===== config.mk =====
export PLATFORM = ihp-sg13g2
export DESIGN_NAME = div_share_sequencer
export DESIGN_NICKNAME = d
export VERILOG_FILES = /design/src/rtl/div_pkg.sv /design/src/rtl/div_rr_arbiter.sv /design/src/rtl/div_share_sequencer.sv
export SDC_FILE = /design/constraint.sdc
export NUM_CORES = 1
export LEC_CHECK = 0
export BUFFER_PORTS_ARGS = -buffer_cell sg13g2_buf_2
export CAP_MARGIN = 40
export CORE_MARGIN = 18
export CORE_UTILIZATION = 56
export DETAILED_ROUTE_END_ITERATION = 10
export PLACE_DENSITY_LB_ADDON = 0.12
export SLEW_MARGIN = 15
export SYNTH_ARGS = -nofsm -noshare
export SYNTH_HDL_FRONTEND = slang
export SYNTH_SLANG_ARGS = --single-unit

===== constraint.sdc =====
create_clock -name clk -period 4.95 [get_ports clk]
set_clock_uncertainty 0.1 [all_clocks]
set_input_delay 0.2475 -clock clk [delete_from_list [all_inputs] [get_ports clk]]
set_output_delay 0.2475 -clock clk [all_outputs]
set_load 0.1 [all_outputs]

===== src/rtl/div_pkg.sv =====
`default_nettype none
// ============================================================================
// Module  : div_pkg
// Brief   : Shared constants for the shared iterative divider sequencer:
//           FSM state encoding, default operand width, divide-by-zero quotient.
// Revision: 1.0 - initial release
// ============================================================================
package div_pkg;

  // Default operand/result width of the shared divider
  localparam int DIV_WIDTH = 32;

  // Sequencer state encoding
  localparam logic [1:0] S_IDLE = 2'd0;
  localparam logic [1:0] S_CALC = 2'd1;
  localparam logic [1:0] S_DONE = 2'd2;

  // Quotient reported for a zero divisor at the default width
  localparam logic [DIV_WIDTH-1:0] DIV0_QUOTIENT = {DIV_WIDTH{1'b1}};

endpackage : div_pkg
`default_nettype wire


===== src/rtl/div_rr_arbiter.sv =====
`default_nettype none
// ============================================================================
// Module  : div_rr_arbiter
// Brief   : Combinational round-robin arbiter. The search for a requester
//           starts at i_ptr and wraps; outputs a one-hot grant and its index.
// Revision: 1.0 - initial release
// ============================================================================
module div_rr_arbiter #(
  parameter int NUM_REQ = 2,
  parameter int ID_W    = 1
) (
  input  logic [NUM_REQ-1:0] i_req,
  input  logic [ID_W-1:0]    i_ptr,
  output logic [NUM_REQ-1:0] o_grant,
  output logic [ID_W-1:0]    o_id,
  output logic               o_any
);

  // Two passes: first the requesters at or above the pointer, then the wrap-around
  always_comb begin
    o_grant = '0;
    o_id    = '0;
    o_any   = 1'b0;
    for (int i = 0; i < NUM_REQ; i++) begin
      if (!o_any && i_req[i] && (i >= int'(i_ptr))) begin
        o_any      = 1'b1;
        o_grant[i] = 1'b1;
        o_id       = ID_W'(i);
      end
    end
    for (int i = 0; i < NUM_REQ; i++) begin
      if (!o_any && i_req[i] && (i < int'(i_ptr))) begin
        o_any      = 1'b1;
        o_grant[i] = 1'b1;
        o_id       = ID_W'(i);
      end
    end
  end

endmodule : div_rr_arbiter
`default_nettype wire


===== src/rtl/div_share_sequencer.sv =====
`default_nettype none
// ============================================================================
// Module  : div_share_sequencer
// Brief   : Shares one iterative unsigned restoring divider between NUM_REQ
//           requesters. Round-robin accept, WIDTH shift/trial-subtract steps,
//           then a held response tagged with the requester id.
// Revision: 1.0 - initial release
// ============================================================================
module div_share_sequencer
  import div_pkg::*;
#(
  parameter int WIDTH   = DIV_WIDTH,
  parameter int NUM_REQ = 2,
  parameter int ID_W    = (NUM_REQ > 1) ? $clog2(NUM_REQ) : 1
) (
  input  logic                       clk,
  input  logic                       Reset,
  input  logic [NUM_REQ-1:0]         req_valid,
  output logic [NUM_REQ-1:0]         req_ready,
  input  logic [NUM_REQ*WIDTH-1:0]   req_dividend,
  input  logic [NUM_REQ*WIDTH-1:0]   req_divisor,
  output logic                       rsp_valid,
  input  logic                       rsp_ready,
  output logic [ID_W-1:0]            rsp_id,
  output logic [WIDTH-1:0]           rsp_quotient,
  output logic [WIDTH-1:0]           rsp_remainder,
  output logic                       rsp_div0,
  output logic                       busy
);

  localparam int               CNT_W    = $clog2(WIDTH) + 1;
  localparam logic [CNT_W-1:0] CNT_LAST = CNT_W'(WIDTH - 1);

  logic [1:0]           r_state;
  logic [ID_W-1:0]      r_ptr;
  logic [ID_W-1:0]      r_id;
  logic [CNT_W-1:0]     r_cnt;
  logic [WIDTH-1:0]     r_divisor;
  // Upper half: partial remainder, lower half: dividend bits shifting into quotient
  logic [2*WIDTH-1:0]   r_remquo;
  logic                 r_div0;

  logic [NUM_REQ-1:0]   w_grant;
  logic [ID_W-1:0]      w_grant_id;
  logic                 w_any;
  logic [WIDTH-1:0]     w_sel_dividend;
  logic [WIDTH-1:0]     w_sel_divisor;
  logic                 w_ge;
  logic [WIDTH-1:0]     w_diff;
  logic [2*WIDTH-1:0]   w_step;
  logic [ID_W-1:0]      w_next_ptr;

  div_rr_arbiter #(
    .NUM_REQ (NUM_REQ),
    .ID_W    (ID_W)
  ) u_arb (
    .i_req   (req_valid),
    .i_ptr   (r_ptr),
    .o_grant (w_grant),
    .o_id    (w_grant_id),
    .o_any   (w_any)
  );

  // Route the granted requester's operands to the load path
  always_comb begin
    w_sel_dividend = '0;
    w_sel_divisor  = '0;
    for (int i = 0; i < NUM_REQ; i++) begin
      if (w_grant[i]) begin
        w_sel_dividend = req_dividend[i*WIDTH +: WIDTH];
        w_sel_divisor  = req_divisor[i*WIDTH +: WIDTH];
      end
    end
  end

  // One restoring step: the shifted-out MSB joins the remainder, giving a
  // (WIDTH+1)-bit trial value. When it is >= divisor the true difference is
  // below the divisor, so its low WIDTH bits are the whole new remainder.
  always_comb begin
    w_ge   = (r_remquo[2*WIDTH-1:WIDTH-1] >= {1'b0, r_divisor});
    w_diff = r_remquo[2*WIDTH-2:WIDTH-1] - r_divisor;
    if (w_ge) begin
      w_step = {w_diff, r_remquo[WIDTH-2:0], 1'b1};
    end else begin
      w_step = {r_remquo[2*WIDTH-2:0], 1'b0};
    end
  end

  assign w_next_ptr = (r_id == ID_W'(NUM_REQ - 1)) ? '0 : r_id + 1'b1;

  // Sequencer: accept and load in IDLE, iterate in CALC, hold result in DONE
  always_ff @(posedge clk) begin
    if (Reset) begin
      r_state   <= S_IDLE;
      r_ptr     <= '0;
      r_id      <= '0;
      r_cnt     <= '0;
      r_divisor <= '0;
      r_remquo  <= '0;
      r_div0    <= 1'b0;
    end else begin
      case (r_state)
        S_IDLE: begin
          if (w_any) begin
            r_id      <= w_grant_id;
            r_cnt     <= '0;
            r_divisor <= w_sel_divisor;
            if (w_sel_divisor == '0) begin
              // Result is known immediately: skip the iteration entirely
              r_remquo <= {w_sel_dividend, {WIDTH{1'b1}}};
              r_div0   <= 1'b1;
              r_state  <= S_DONE;
            end else begin
              r_remquo <= {{WIDTH{1'b0}}, w_sel_dividend};
              r_div0   <= 1'b0;
              r_state  <= S_CALC;
            end
          end
        end
        S_CALC: begin
          r_remquo <= w_step;
          r_cnt    <= r_cnt + 1'b1;
          if (r_cnt == CNT_LAST) begin
            r_state <= S_DONE;
          end
        end
        S_DONE: begin
          if (rsp_ready) begin
            r_state <= S_IDLE;
            r_ptr   <= w_next_ptr;
          end
        end
        default: r_state <= S_IDLE;
      endcase
    end
  end

  // Grants are only offered while idle and out of reset
  assign req_ready     = ((r_state == S_IDLE) && !Reset) ? w_grant : '0;
  assign rsp_valid     = (r_state == S_DONE);
  assign busy          = (r_state != S_IDLE);
  assign rsp_id        = r_id;
  assign rsp_quotient  = r_remquo[WIDTH-1:0];
  assign rsp_remainder = r_remquo[2*WIDTH-1:WIDTH];
  assign rsp_div0      = r_div0;

endmodule : div_share_sequencer
`default_nettype wire

==> results.md, run 1 <==
- Clk buf depth: 2
- Post-synth top flop: dfrbpq_1
- Critical Path, Cell by Cell: nand2b_1 > and2_1 > buf_1 > buf_1 > o21ai_1 > nand4_1 > nor4_1 > nand4_1 > nand2b_1 > buf_1 > buf_1 > buf_1 > buf_1 > o21ai_1 > a21oi_1 > nor2_1
- Final setup viols: 0
- Share of cells above drive strength 1: 0.167
- Fin crit period: roughly 3100 ps
- Worst min-delay path class: in2reg
- Port-buffer cells: between 200 and 250
- Vias in the first global route: 8271
- Routed Antenna Nets: 0
- Fmax: 322 MHz
- DR vias/cell: 6.26
- CP Data Arrival Time: 3180 ps
- HPWL Detailed: 30200 um
- IR drop worst, VDD: roughly 0.0043 V
- Failing checks: fanout limit
- Clock latency on the worst-skew pair: 300 ps
- Unrepaired setup endpoints after global routing: no
- Sequential area share after synthesis: 0.369
- Global Route Usage Sum: 0.124
- Site row count: 41
- Post-CTS setup buffer count: 0
- Avg Inst Size Synth: 13.5 um2
- Routability Congestion: 0.552
- Synthesized area: 14200 um2
- Period utilization: 0.627
- Die W: 195 um
- Yosys cell types: 35
- Cts hold-fix bufs: 0
- Detailed-route DRC error count: 0
- Syn Inst Count: approximately 1100
- Critical path required time: between 5000 and 6000 ps
- Clock Root Buffer: buf_8
- CP top delay family: simple AND/OR/NAND/NOR gates
- Bufs and invs on worst path: 6
- CORE AREA: about 25000 um2
- Total power: 4010 uW
- Final #Nets: 1498
- Area Overhead vs Synth: 22.5%
- Worst slew margin: 0.787
- Worst-path fanout max: 8
- Clock Sinks: 107
- Full die area: around 38000 um2
- Max Cap Viol: 0
- Largest net degree at the start of global routing: 17
- Chip Height: a little under 200 um
- Endpoints failing hold: 0
- Hold WS: between 80 and 90 ps
- DRT Pass-1 Iters: 5
- Antenna violations before repair: 0
- DP Area: 16600 um2
- Starting DRT DRC Count: 620
- PostCTS Resize Cnt: 0
- Pwr/cell area: 231 nW/um2
- Routed Wire Length: 36600 um
- Post-route cell area: between 15000 and 20000 um2
- GR Overflow Total: 0
- Status: finished with violations
- CTS Buf Count: 17
- Max-fanout violation count: 1
- Htree depth: 4
- FILL cells: around 1300
- Total number of yosys warnings: 1
- DR vias: 8565
- Worst Max-Slew Pin Slew: 533 ps
- Pleak: 0.536 uW
- Setup ws final: between 1500 and 2000 ps
- Worst setup EP type: register
- Synth Register Bits: ~110
- Global-route wire length before repair: between 50000 and 60000 um
- Clock slew at reported path FFs: ~30 ps
- WS Path Type: reg2reg
- Initial Util: 0.577
- # IOs: 203
- CP startpoint kind: register
- Tap cells: 0
- Cell mode on critical path: buf_1
- Post-place setup slack: 1780 ps
- Wirelength per Cell: about 27 um
- CTS tree: built
- Largest stage delay, worst path: 490 ps
- Setup TNS: 0 ps
- Final Max Tran Viols: 0
- CP max stage cell: nand4_1
- Diode count: 0
state kept, by name, indices dropped and copies added, names as in the netlist:
signal,cells
r_cnt,6
r_remquo,64
r_ptr,1
rsp_div0,1
r_state,2
rsp_id,1
r_divisor,32
worst paths after layout:
path                            slack, ps             from            end  cells after the start
worst min-delay path                   80  req_divisor[47]  r_divisor[15]                      3
worst min register to register        190         r_cnt[4]       r_cnt[4]                      2
worst max-delay path                 1850            r_ptr   r_remquo[36]                     16
worst max register to register       1850            r_ptr   r_remquo[36]                     16
worst register-to-register path, stage delays in order (launching register included):
cell and delay, ps:
dfrbpq_1 190, nand2b_1 100, and2_1 150, buf_1 170, buf_1 160, o21ai_1 90, nand4_1 150, nor4_1 170
nand4_1 490, nand2b_1 290, buf_1 190, buf_1 170, buf_1 150, buf_1 150, o21ai_1 110, a21oi_1 50
nor2_1 80
cell families (layout without fill, tap and decap cells):
group                     after synthesis  count (layout)  synth area share
buffers and inverters                 164             375            0.0822
AOI/OAI and AO/OA                     359             359             0.254
and+or+nand+nor                       358             358             0.230
DFF                                   107             107             0.369
muxes                                   2               2           0.00256
xor gates and xnor gates               60              60            0.0614
other                                   1             107          0.000511
layout by cell type, fill, tap and decap left out, types with 2 or more instances in the layout:
cell / count
buf_2: 202
o21ai_1: 150
dfrbpq_1: 107
tiehi: 107
a21oi_1: 90
buf_1: 88
a22oi_1: 77
nor2_1: 73
inv_1: 68
nand2_1: 66
nor3_1: 49
xnor2_1: 41
nand2b_1: 36
a221oi_1: 33
nor2b_1: 28
nor4_1: 26
xor2_1: 19
buf_16: 16
nand4_1: 13
nand3_1: 12
and2_1: 10
and3_1: 9
or2_1: 8
a21o_1: 8
or3_1: 6
nand3b_1: 5
or4_1: 5
nor4_2: 5
and4_1: 3
nor2b_2: 2
mux2_1: 2
per-layer routing:
layer / track usage / share of wire / vias to the layer above / wire [um]
Metal5: 0 / 0.0012 / - / 43
Metal4: 0.00231 / 0.054 / 2 / 1990
Metal1: - / - / 4329 / -
Metal3: 0.172 / 0.39 / 341 / 14100
Metal2: 0.344 / 0.56 / 3893 / 20500
cell usage after synthesis (9+ instances only):
master	n	area share
o21ai_1	150	0.096
dfrbpq_1	107	0.37
a21oi_1	90	0.058
a22oi_1	77	0.059
buf_1	77	0.039
nor2_1	73	0.037
nand2_1	66	0.034
inv_1	63	0.024
nor3_1	49	0.031
xnor2_1	41	0.042
nand2b_1	36	0.023
a221oi_1	33	0.034
nor2b_1	28	0.018
nor4_1	26	0.020
xor2_1	19	0.019
buf_2	17	0.011
nand4_1	13	0.010
nand3_1	12	0.0077
and2_1	10	0.0064
and3_1	9	0.0081
area by class of cell:
type	count	area (um2)	area share
repair buffers	290	2470	0.142
inverters	63	343	0.0197
flip-flops and latches	107	5240	0.301
multi-input cells	779	7780	0.447
clock inverters	5	27.2	0.00157
tie cells	107	777	0.0447
clock buffers	17	749	0.0431
through the flow:
step | cells | util
finish | 1368 | 0.706
global route | 1368 | 0.706
CTS | 1368 | 0.706
detailed placement | 1346 | 0.675
global placement | 1346 | 0.675
floorplan | 1157 | -
power by group:
group | switching [uW] | internal (uW) | total [uW]
logic | 1180 | 631 | 1810
registers | 120 | 1330 | 1450
clock network | 256 | 487 | 743
(Power assumes the default switching activity.)
==> run 2: changes to the inputs <==
Settings changed: CORE_UTILIZATION 56 to 51.
Clock period 4.95 ns to 2.55 ns, I/O delays scaled along.
==> results.md, run 2 (synthesis results as in run 1) <==
- Status: finished with violations
- Failing checks: fanout limit
- Site row count: 43 (+4.9%)
- DR vias/cell: 6.18 (-1.4%)
- HPWL Detailed: 30800 um (+2.0%)
- Starting DRT DRC Count: 590 (-4.8%)
- Routability Congestion: 0.560 (+1.4%)
- Largest net degree at the start of global routing: 17 (unchanged)
- Routed wl Metal3: 15900 um (+13%)
- DRT Pass-1 Iters: 5 (unchanged)
- Fmax: 416 MHz (+29%)
- Full die area: 41100 um2 (+8.0%)
- Worst slew margin: 0.845 (+0.0574)
- Wirelength per Cell: 27.1 um (+1.5%)
- Period utilization: 0.942 (+0.315)
- Vias in the first global route: 8880 (+7.4%)
- Worst setup EP type: register
- CP Data Arrival Time: 2480 ps (-700 ps)
- Final Max Tran Viols: 0 (unchanged)
- Routed Antenna Nets: 0 (unchanged)
- IR drop worst, VDD: 0.0103 V (+140%)
- Clock Root Buffer: buf_8
- Post-place setup slack: 102 ps (-1680 ps)
- Final setup viols: 0 (unchanged)
- Clk buf depth: 2 (unchanged)
- Initial Util: 0.524 (-0.0522)
- Pwr/cell area: 421 nW/um2 (+82%)
- Cell count of the worst reg-to-reg path: 10 (-6)
- Area Overhead vs Synth: 34.2%
- Hold Startpoint: req_divisor[28]
- Hold path endpoint: r_divisor[28]
- Metal4 Wirelength: 2430 um (+22%)
- Share of cells above drive strength 1: 0.162 (-0.00545)
- Max Cap Viol: 0 (unchanged)
- Worst Max-Slew Pin Slew: 389 ps (-144 ps)
- Top Registers: r_remquo: 64 flops, r_divisor: 32 flops, r_cnt: 6 flops
- Reg-to-reg setup timing slack: 150 ps (-1700 ps)
- CP startpoint kind: register
- Setup TNS: 0 ps (unchanged)
- Antenna violations before repair: 0 (unchanged)
- Max-fanout violation count: 1 (unchanged)
- Worst min-delay path class: in2reg
- # IOs: 203 (unchanged)
- CTS tree: built
- Detailed-route DRC error count: 0 (unchanged)
- Worst R2R Start: r_ptr
- Fin crit period: 2400 ps (-702 ps)
- Clock slew at reported path FFs: 30 ps (about the same)
- Clock latency on the worst-skew pair: 300 ps (about the same)
- Diode count: 0 (unchanged)
- Port-buffer cells: 202 (unchanged)
- Metal2 WL: 21900 um (+7.0%)
- Post-layout util: 0.704 (-0.00264)
- Endpoints failing hold: 0 (unchanged)
- Routed Wire Length: 40200 um (+10%)
- Die W: 203 um (+3.9%)
- Worst-path fanout max: 8 (unchanged)
- Commonest non-fill, non-tap cells in the layout: buf_2 (209), o21ai_1 (150), buf_1 (108), dfrbpq_1 (107), tiehi (107)
- Htree depth: 4 (unchanged)
- DR vias: 9152 (+6.9%)
- GR Overflow Total: 0 (unchanged)
- Global Route Usage Sum: 0.127 (+0.00235)
- Most common cell after layout, fill and taps aside: buf_2
- CTS Buf Count: 17 (unchanged)
- CORE AREA: 27100 um2 (+9.9%)
- Setup ws final: 149 ps (-1700 ps)
- Final #Nets: 1612 (+7.6%)
- Chip Height: 203 um (+3.9%)
- Hold Path Depth: 3 (unchanged)
- Global-route wire length before repair: 60300 um (+7.5%)
- Top reg by flops: r_remquo
- Critical path required time: 2620 ps (-2400 ps)
- Max reg flops: 64 (unchanged)
- Clock Sinks: 107 (unchanged)
- Pleak: 0.620 uW (+16%)
- FILL cells: 1369 (+6.4%)
- Tap cells: 0 (unchanged)
- R2r endpoint: r_remquo[4]
- WS Path Type: reg2reg
run 2: cell count changes in the layout (fill, tap and decap cells not counted):
cell           before  now
dlygate4sd3_1       0   86
buf_1              88  108
buf_2             202  209
buf_8               1    2
nor2b_1            28   27
nor2b_2             2    3
nor3_1             49   48
nor3_2              1    2
nor4_1             26   25
nor4_2              5    6
run 2: through the flow:
stage	cells	area [um2]	hold WS [ps]	total power, uW
floorplan	1157	15000	165	5620
global placement	1365	16800	186	6360
detailed placement	1365	16800	195	6390
CTS	1472	18900	1.21	7950
global route	1482	19000	5.12	8410
finish	1482	19000	2.87	8010
run 2: layout make-up:
type	count	area, um2	area share
Timing Repair Buffer	404	4110	0.216
Sequential cell	107	5240	0.275
Clock inverter	5	27.2	0.00143
Multi-Input combinational cell	779	7800	0.410
Clock buffer	17	749	0.0393
Inverter	63	343	0.0180
Tie cell	107	777	0.0408
run 2: worst max path at each step:
stage | startpoint | end | cells after the start
floorplan | r_remquo[32] | r_remquo[59] | 13
global placement | r_remquo[36] | r_remquo[47] | 12
detailed placement | r_remquo[36] | r_remquo[39] | 13
CTS | r_remquo[36] | r_remquo[39] | 13
global route | r_remquo[36] | r_remquo[34] | 13
finish | r_ptr | r_remquo[4] | 10
run 2: worst max-delay path, cell delays in order (launching register included):
cell           delay, ps
dfrbpq_1             180
a21oi_1              280
buf_2                200
buf_1                170
buf_2                180
buf_1                180
buf_1                150
buf_1                180
a22oi_1              140
dlygate4sd3_1        420
a21oi_1               80
run 2: power breakdown:
part	total, uW	switching (uW)	internal [uW]
Combinational	3730	2330	1400
Clock	1450	503	946
Sequential	2830	242	2590
Total	8010	3080	4930
run 2: routing by layer:
| metal | global-route usage | vias up | part of all wire |
|---|---|---|---|
| Metal3 | 0.180 | 367 | 0.40 |
| Metal1 | - | 4569 | - |
| Metal4 | 0.00516 | 2 | 0.060 |
| Metal5 | 0 | - | 0.00020 |
| Metal2 | 0.341 | 4214 | 0.54 |
run 2: timing repair:
item | in CTS | in global routing
hold buffers | 85 | 1
setup endpoints to repair | 0 | 29
gates resized for setup | 0 | 3
hold endpoints to repair | 50 | 1
setup buffers | 0 | 9
==> run 3: changes to the inputs <==
--- a/constraint.sdc
+++ b/constraint.sdc
@@ -4,2 +4,2 @@
 set_output_delay 0.1275 -clock clk [all_outputs]
-set_load 0.1 [all_outputs]
+set_load 0.005 [all_outputs]
==> results.md, run 3 (synthesis results as in run 1) <==
- Starting DRT DRC Count: 578 (-2.0%)
- Final Max Tran Viols: 0 (unchanged)
- Seq pwr share: 0.388 (+0.035)
- Tap cells: 0 (unchanged)
- Switching share of power: 0.328 (-0.0558)
- Metal2 WL: 21900 um (+0.23%)
- DRT Pass-1 Iters: 5 (unchanged)
- Worst slew margin: 0.799 (-0.0459)
- Top Registers: r_remquo: 64 flops, r_divisor: 32 flops, r_cnt: 6 flops
- Metal4 Wirelength: 2640 um (+8.8%)
- Critical Path, Cell by Cell: nand2b_1 > and2_1 > buf_2 > a22oi_1 > nand4_1 > nor4_1 > nand4_1 > nand2b_1 > nor2b_1 > buf_1 > buf_1 > a21oi_1
- Worst min-delay path class: in2reg
- GR Overflow Total: 0 (unchanged)
- Chip Height: 203 um (unchanged)
- Routed Antenna Nets: 0 (unchanged)
- Critical path required time: 2620 ps (about the same)
- CP max stage cell: nand4_1
- Int Power: 4880 uW (-0.97%)
- Initial Util: 0.524 (unchanged)
- Area occupied by multi-input gates: 7780 um2 (-0.28%)
- FILL cells: 1382 (+0.95%)
- WS Path Type: reg2reg
- Detailed-route DRC error count: 0 (unchanged)
- # IOs: 203 (unchanged)
- Largest net degree at the start of global routing: 17 (unchanged)
- Power share of the clock group: 0.199 (+0.018)
- Net Switching: 2390 uW (-22%)
- HPWL Detailed: 31300 um (+1.5%)
- CTS Buf Count: 17 (unchanged)
- Seq. cell area: 5240 um2 (about the same)
- Site row count: 43 (unchanged)
- Worst-path fanout max: 8 (unchanged)
- DR vias: 9091 (-0.67%)
- Post-place setup slack: 130 ps (+28.0 ps)
- Fin crit period: 2430 ps (+24.5 ps)
- Final #Nets: 1607 (-0.31%)
- CORE AREA: 27100 um2 (unchanged)
- Routed wl Metal3: 15600 um (-1.8%)
- Clock Root Buffer: buf_8
- Worst setup EP type: register
- Hold WS: 8.08 ps (+5.21 ps)
- Reg-to-reg setup timing slack: 120 ps (-20 ps)
- Setup ws final: 124 ps (-24.5 ps)
- Fmax: 412 MHz (-1.0%)
- Period utilization: 0.951 (+0.00961)
- Pleak: 0.622 uW (+0.34%)
- DR vias/cell: 6.16 (-0.33%)
- Unrepaired setup endpoints after global routing: no
- Full die area: 41100 um2 (unchanged)
- Routability Congestion: 0.561 (+0.20%)
- Status: finished with violations
- Max reg flops: 64 (unchanged)
- Failing checks: fanout limit
- Pwr/cell area: 384 nW/um2 (-8.8%)
- Antenna violations before repair: 0 (unchanged)
- Max-fanout violation count: 1 (unchanged)
- Top reg by flops: r_remquo
- Most common cell after layout, fill and taps aside: buf_2
- CP startpoint kind: register
- Combinational share of power: 0.413 (-0.053)
- Diode count: 0 (unchanged)
- Die W: 203 um (unchanged)
- CP Data Arrival Time: 2500 ps (+20 ps)
- Port-buffer cells: 202 (unchanged)
- IR drop worst, VDD: 0.00927 V (-10%)
- Final setup viols: 0 (unchanged)
- Vias in the first global route: 8759 (-1.4%)
- Global-route wire length before repair: 60600 um (+0.58%)
- Wirelength per Cell: 27.2 um (+0.27%)
- Largest stage delay, worst path: 280 ps (-140 ps)
- Worst Max-Slew Pin Slew: 504 ps (+115 ps)
- Clk buf depth: 2 (unchanged)
- Htree depth: 4 (unchanged)
- Routed Wire Length: 40200 um (about the same)
- Clock Sinks: 107 (unchanged)
- Endpoints failing hold: 0 (unchanged)
- Max Cap Viol: 0 (unchanged)
- Share of cells above drive strength 1: 0.161 (-0.000806)
- Commonest non-fill, non-tap cells in the layout: buf_2 (210), o21ai_1 (150), tiehi (107), dfrbpq_1 (106), buf_1 (105)
- Area Overhead vs Synth: 33.6%
- Global Route Usage Sum: 0.127 (+0.000329)
- Clock latency on the worst-skew pair: 300 ps (about the same)
- CTS tree: built
- Clock slew at reported path FFs: 30 ps (about the same)
- Setup TNS: 0 ps (unchanged)
run 3: path summary, 6_finish.rpt:
check                                     start             to  depth (start not counted)
worst max-delay path                      r_ptr   r_remquo[27]                         12
worst min-delay path            req_divisor[17]  r_divisor[17]                          3
worst max register to register            r_ptr   r_remquo[27]                         12
worst min register to register         r_cnt[4]       r_cnt[4]                          2
run 3: timing repair:
action,4_1_cts,5_1_grt
hold buffers,84,0
gates resized for setup,0,2
setup buffers,0,3
setup endpoints to repair,0,18
hold endpoints to repair,50,0
run 3: layer usage:
layer   track usage  vias up  part of all wire
Metal1            -     4552                 -
Metal2        0.348     4148              0.55
Metal3        0.175      389              0.39
Metal4      0.00613        2             0.066
Metal5            0        -           0.00022
run 3: power groups by stage:
| stage | combinational, uW | sequential [uW] | clock, uW |
|---|---|---|---|
| 3_3_place_gp | 2810 | 2840 | 0 |
| 6_report | 3000 | 2820 | 1450 |
| 5_1_grt | 3300 | 2850 | 1530 |
| 4_1_cts | 2960 | 2820 | 1470 |
| 2_1_floorplan | 2220 | 2720 | 0 |
| 3_5_place_dp | 2850 | 2840 | 0 |
run 3: metrics by stage:
stage	util	instances	power, uW	instance area (um2)
after floorplan	-	1157	4940	15000
after CTS	0.699	1474	7250	18900
after global routing	0.700	1477	7680	19000
after detailed placement	0.620	1368	5690	16800
after global placement	0.620	1368	5650	16800
final	0.700	1477	7270	19000
run 3: critical path, delay by kind of cell (launching register included):
family / cells / cell delay (ps)
flip-flops: 1 / 190
AO/OA/AOI/OAI: 2 / 230
AND/OR/NAND/NOR: 7 / 1370
buffers and inverters: 3 / 420
run 3: final cells by class:
cell class | instances | share of cell area
Clock inverter | 5 | 0.00144
Timing Repair Buffer | 399 | 0.213
Clock buffer | 17 | 0.0395
Sequential cell | 107 | 0.277
Multi-Input combinational cell | 779 | 0.410
Tie cell | 107 | 0.0410
Inverter | 63 | 0.0181
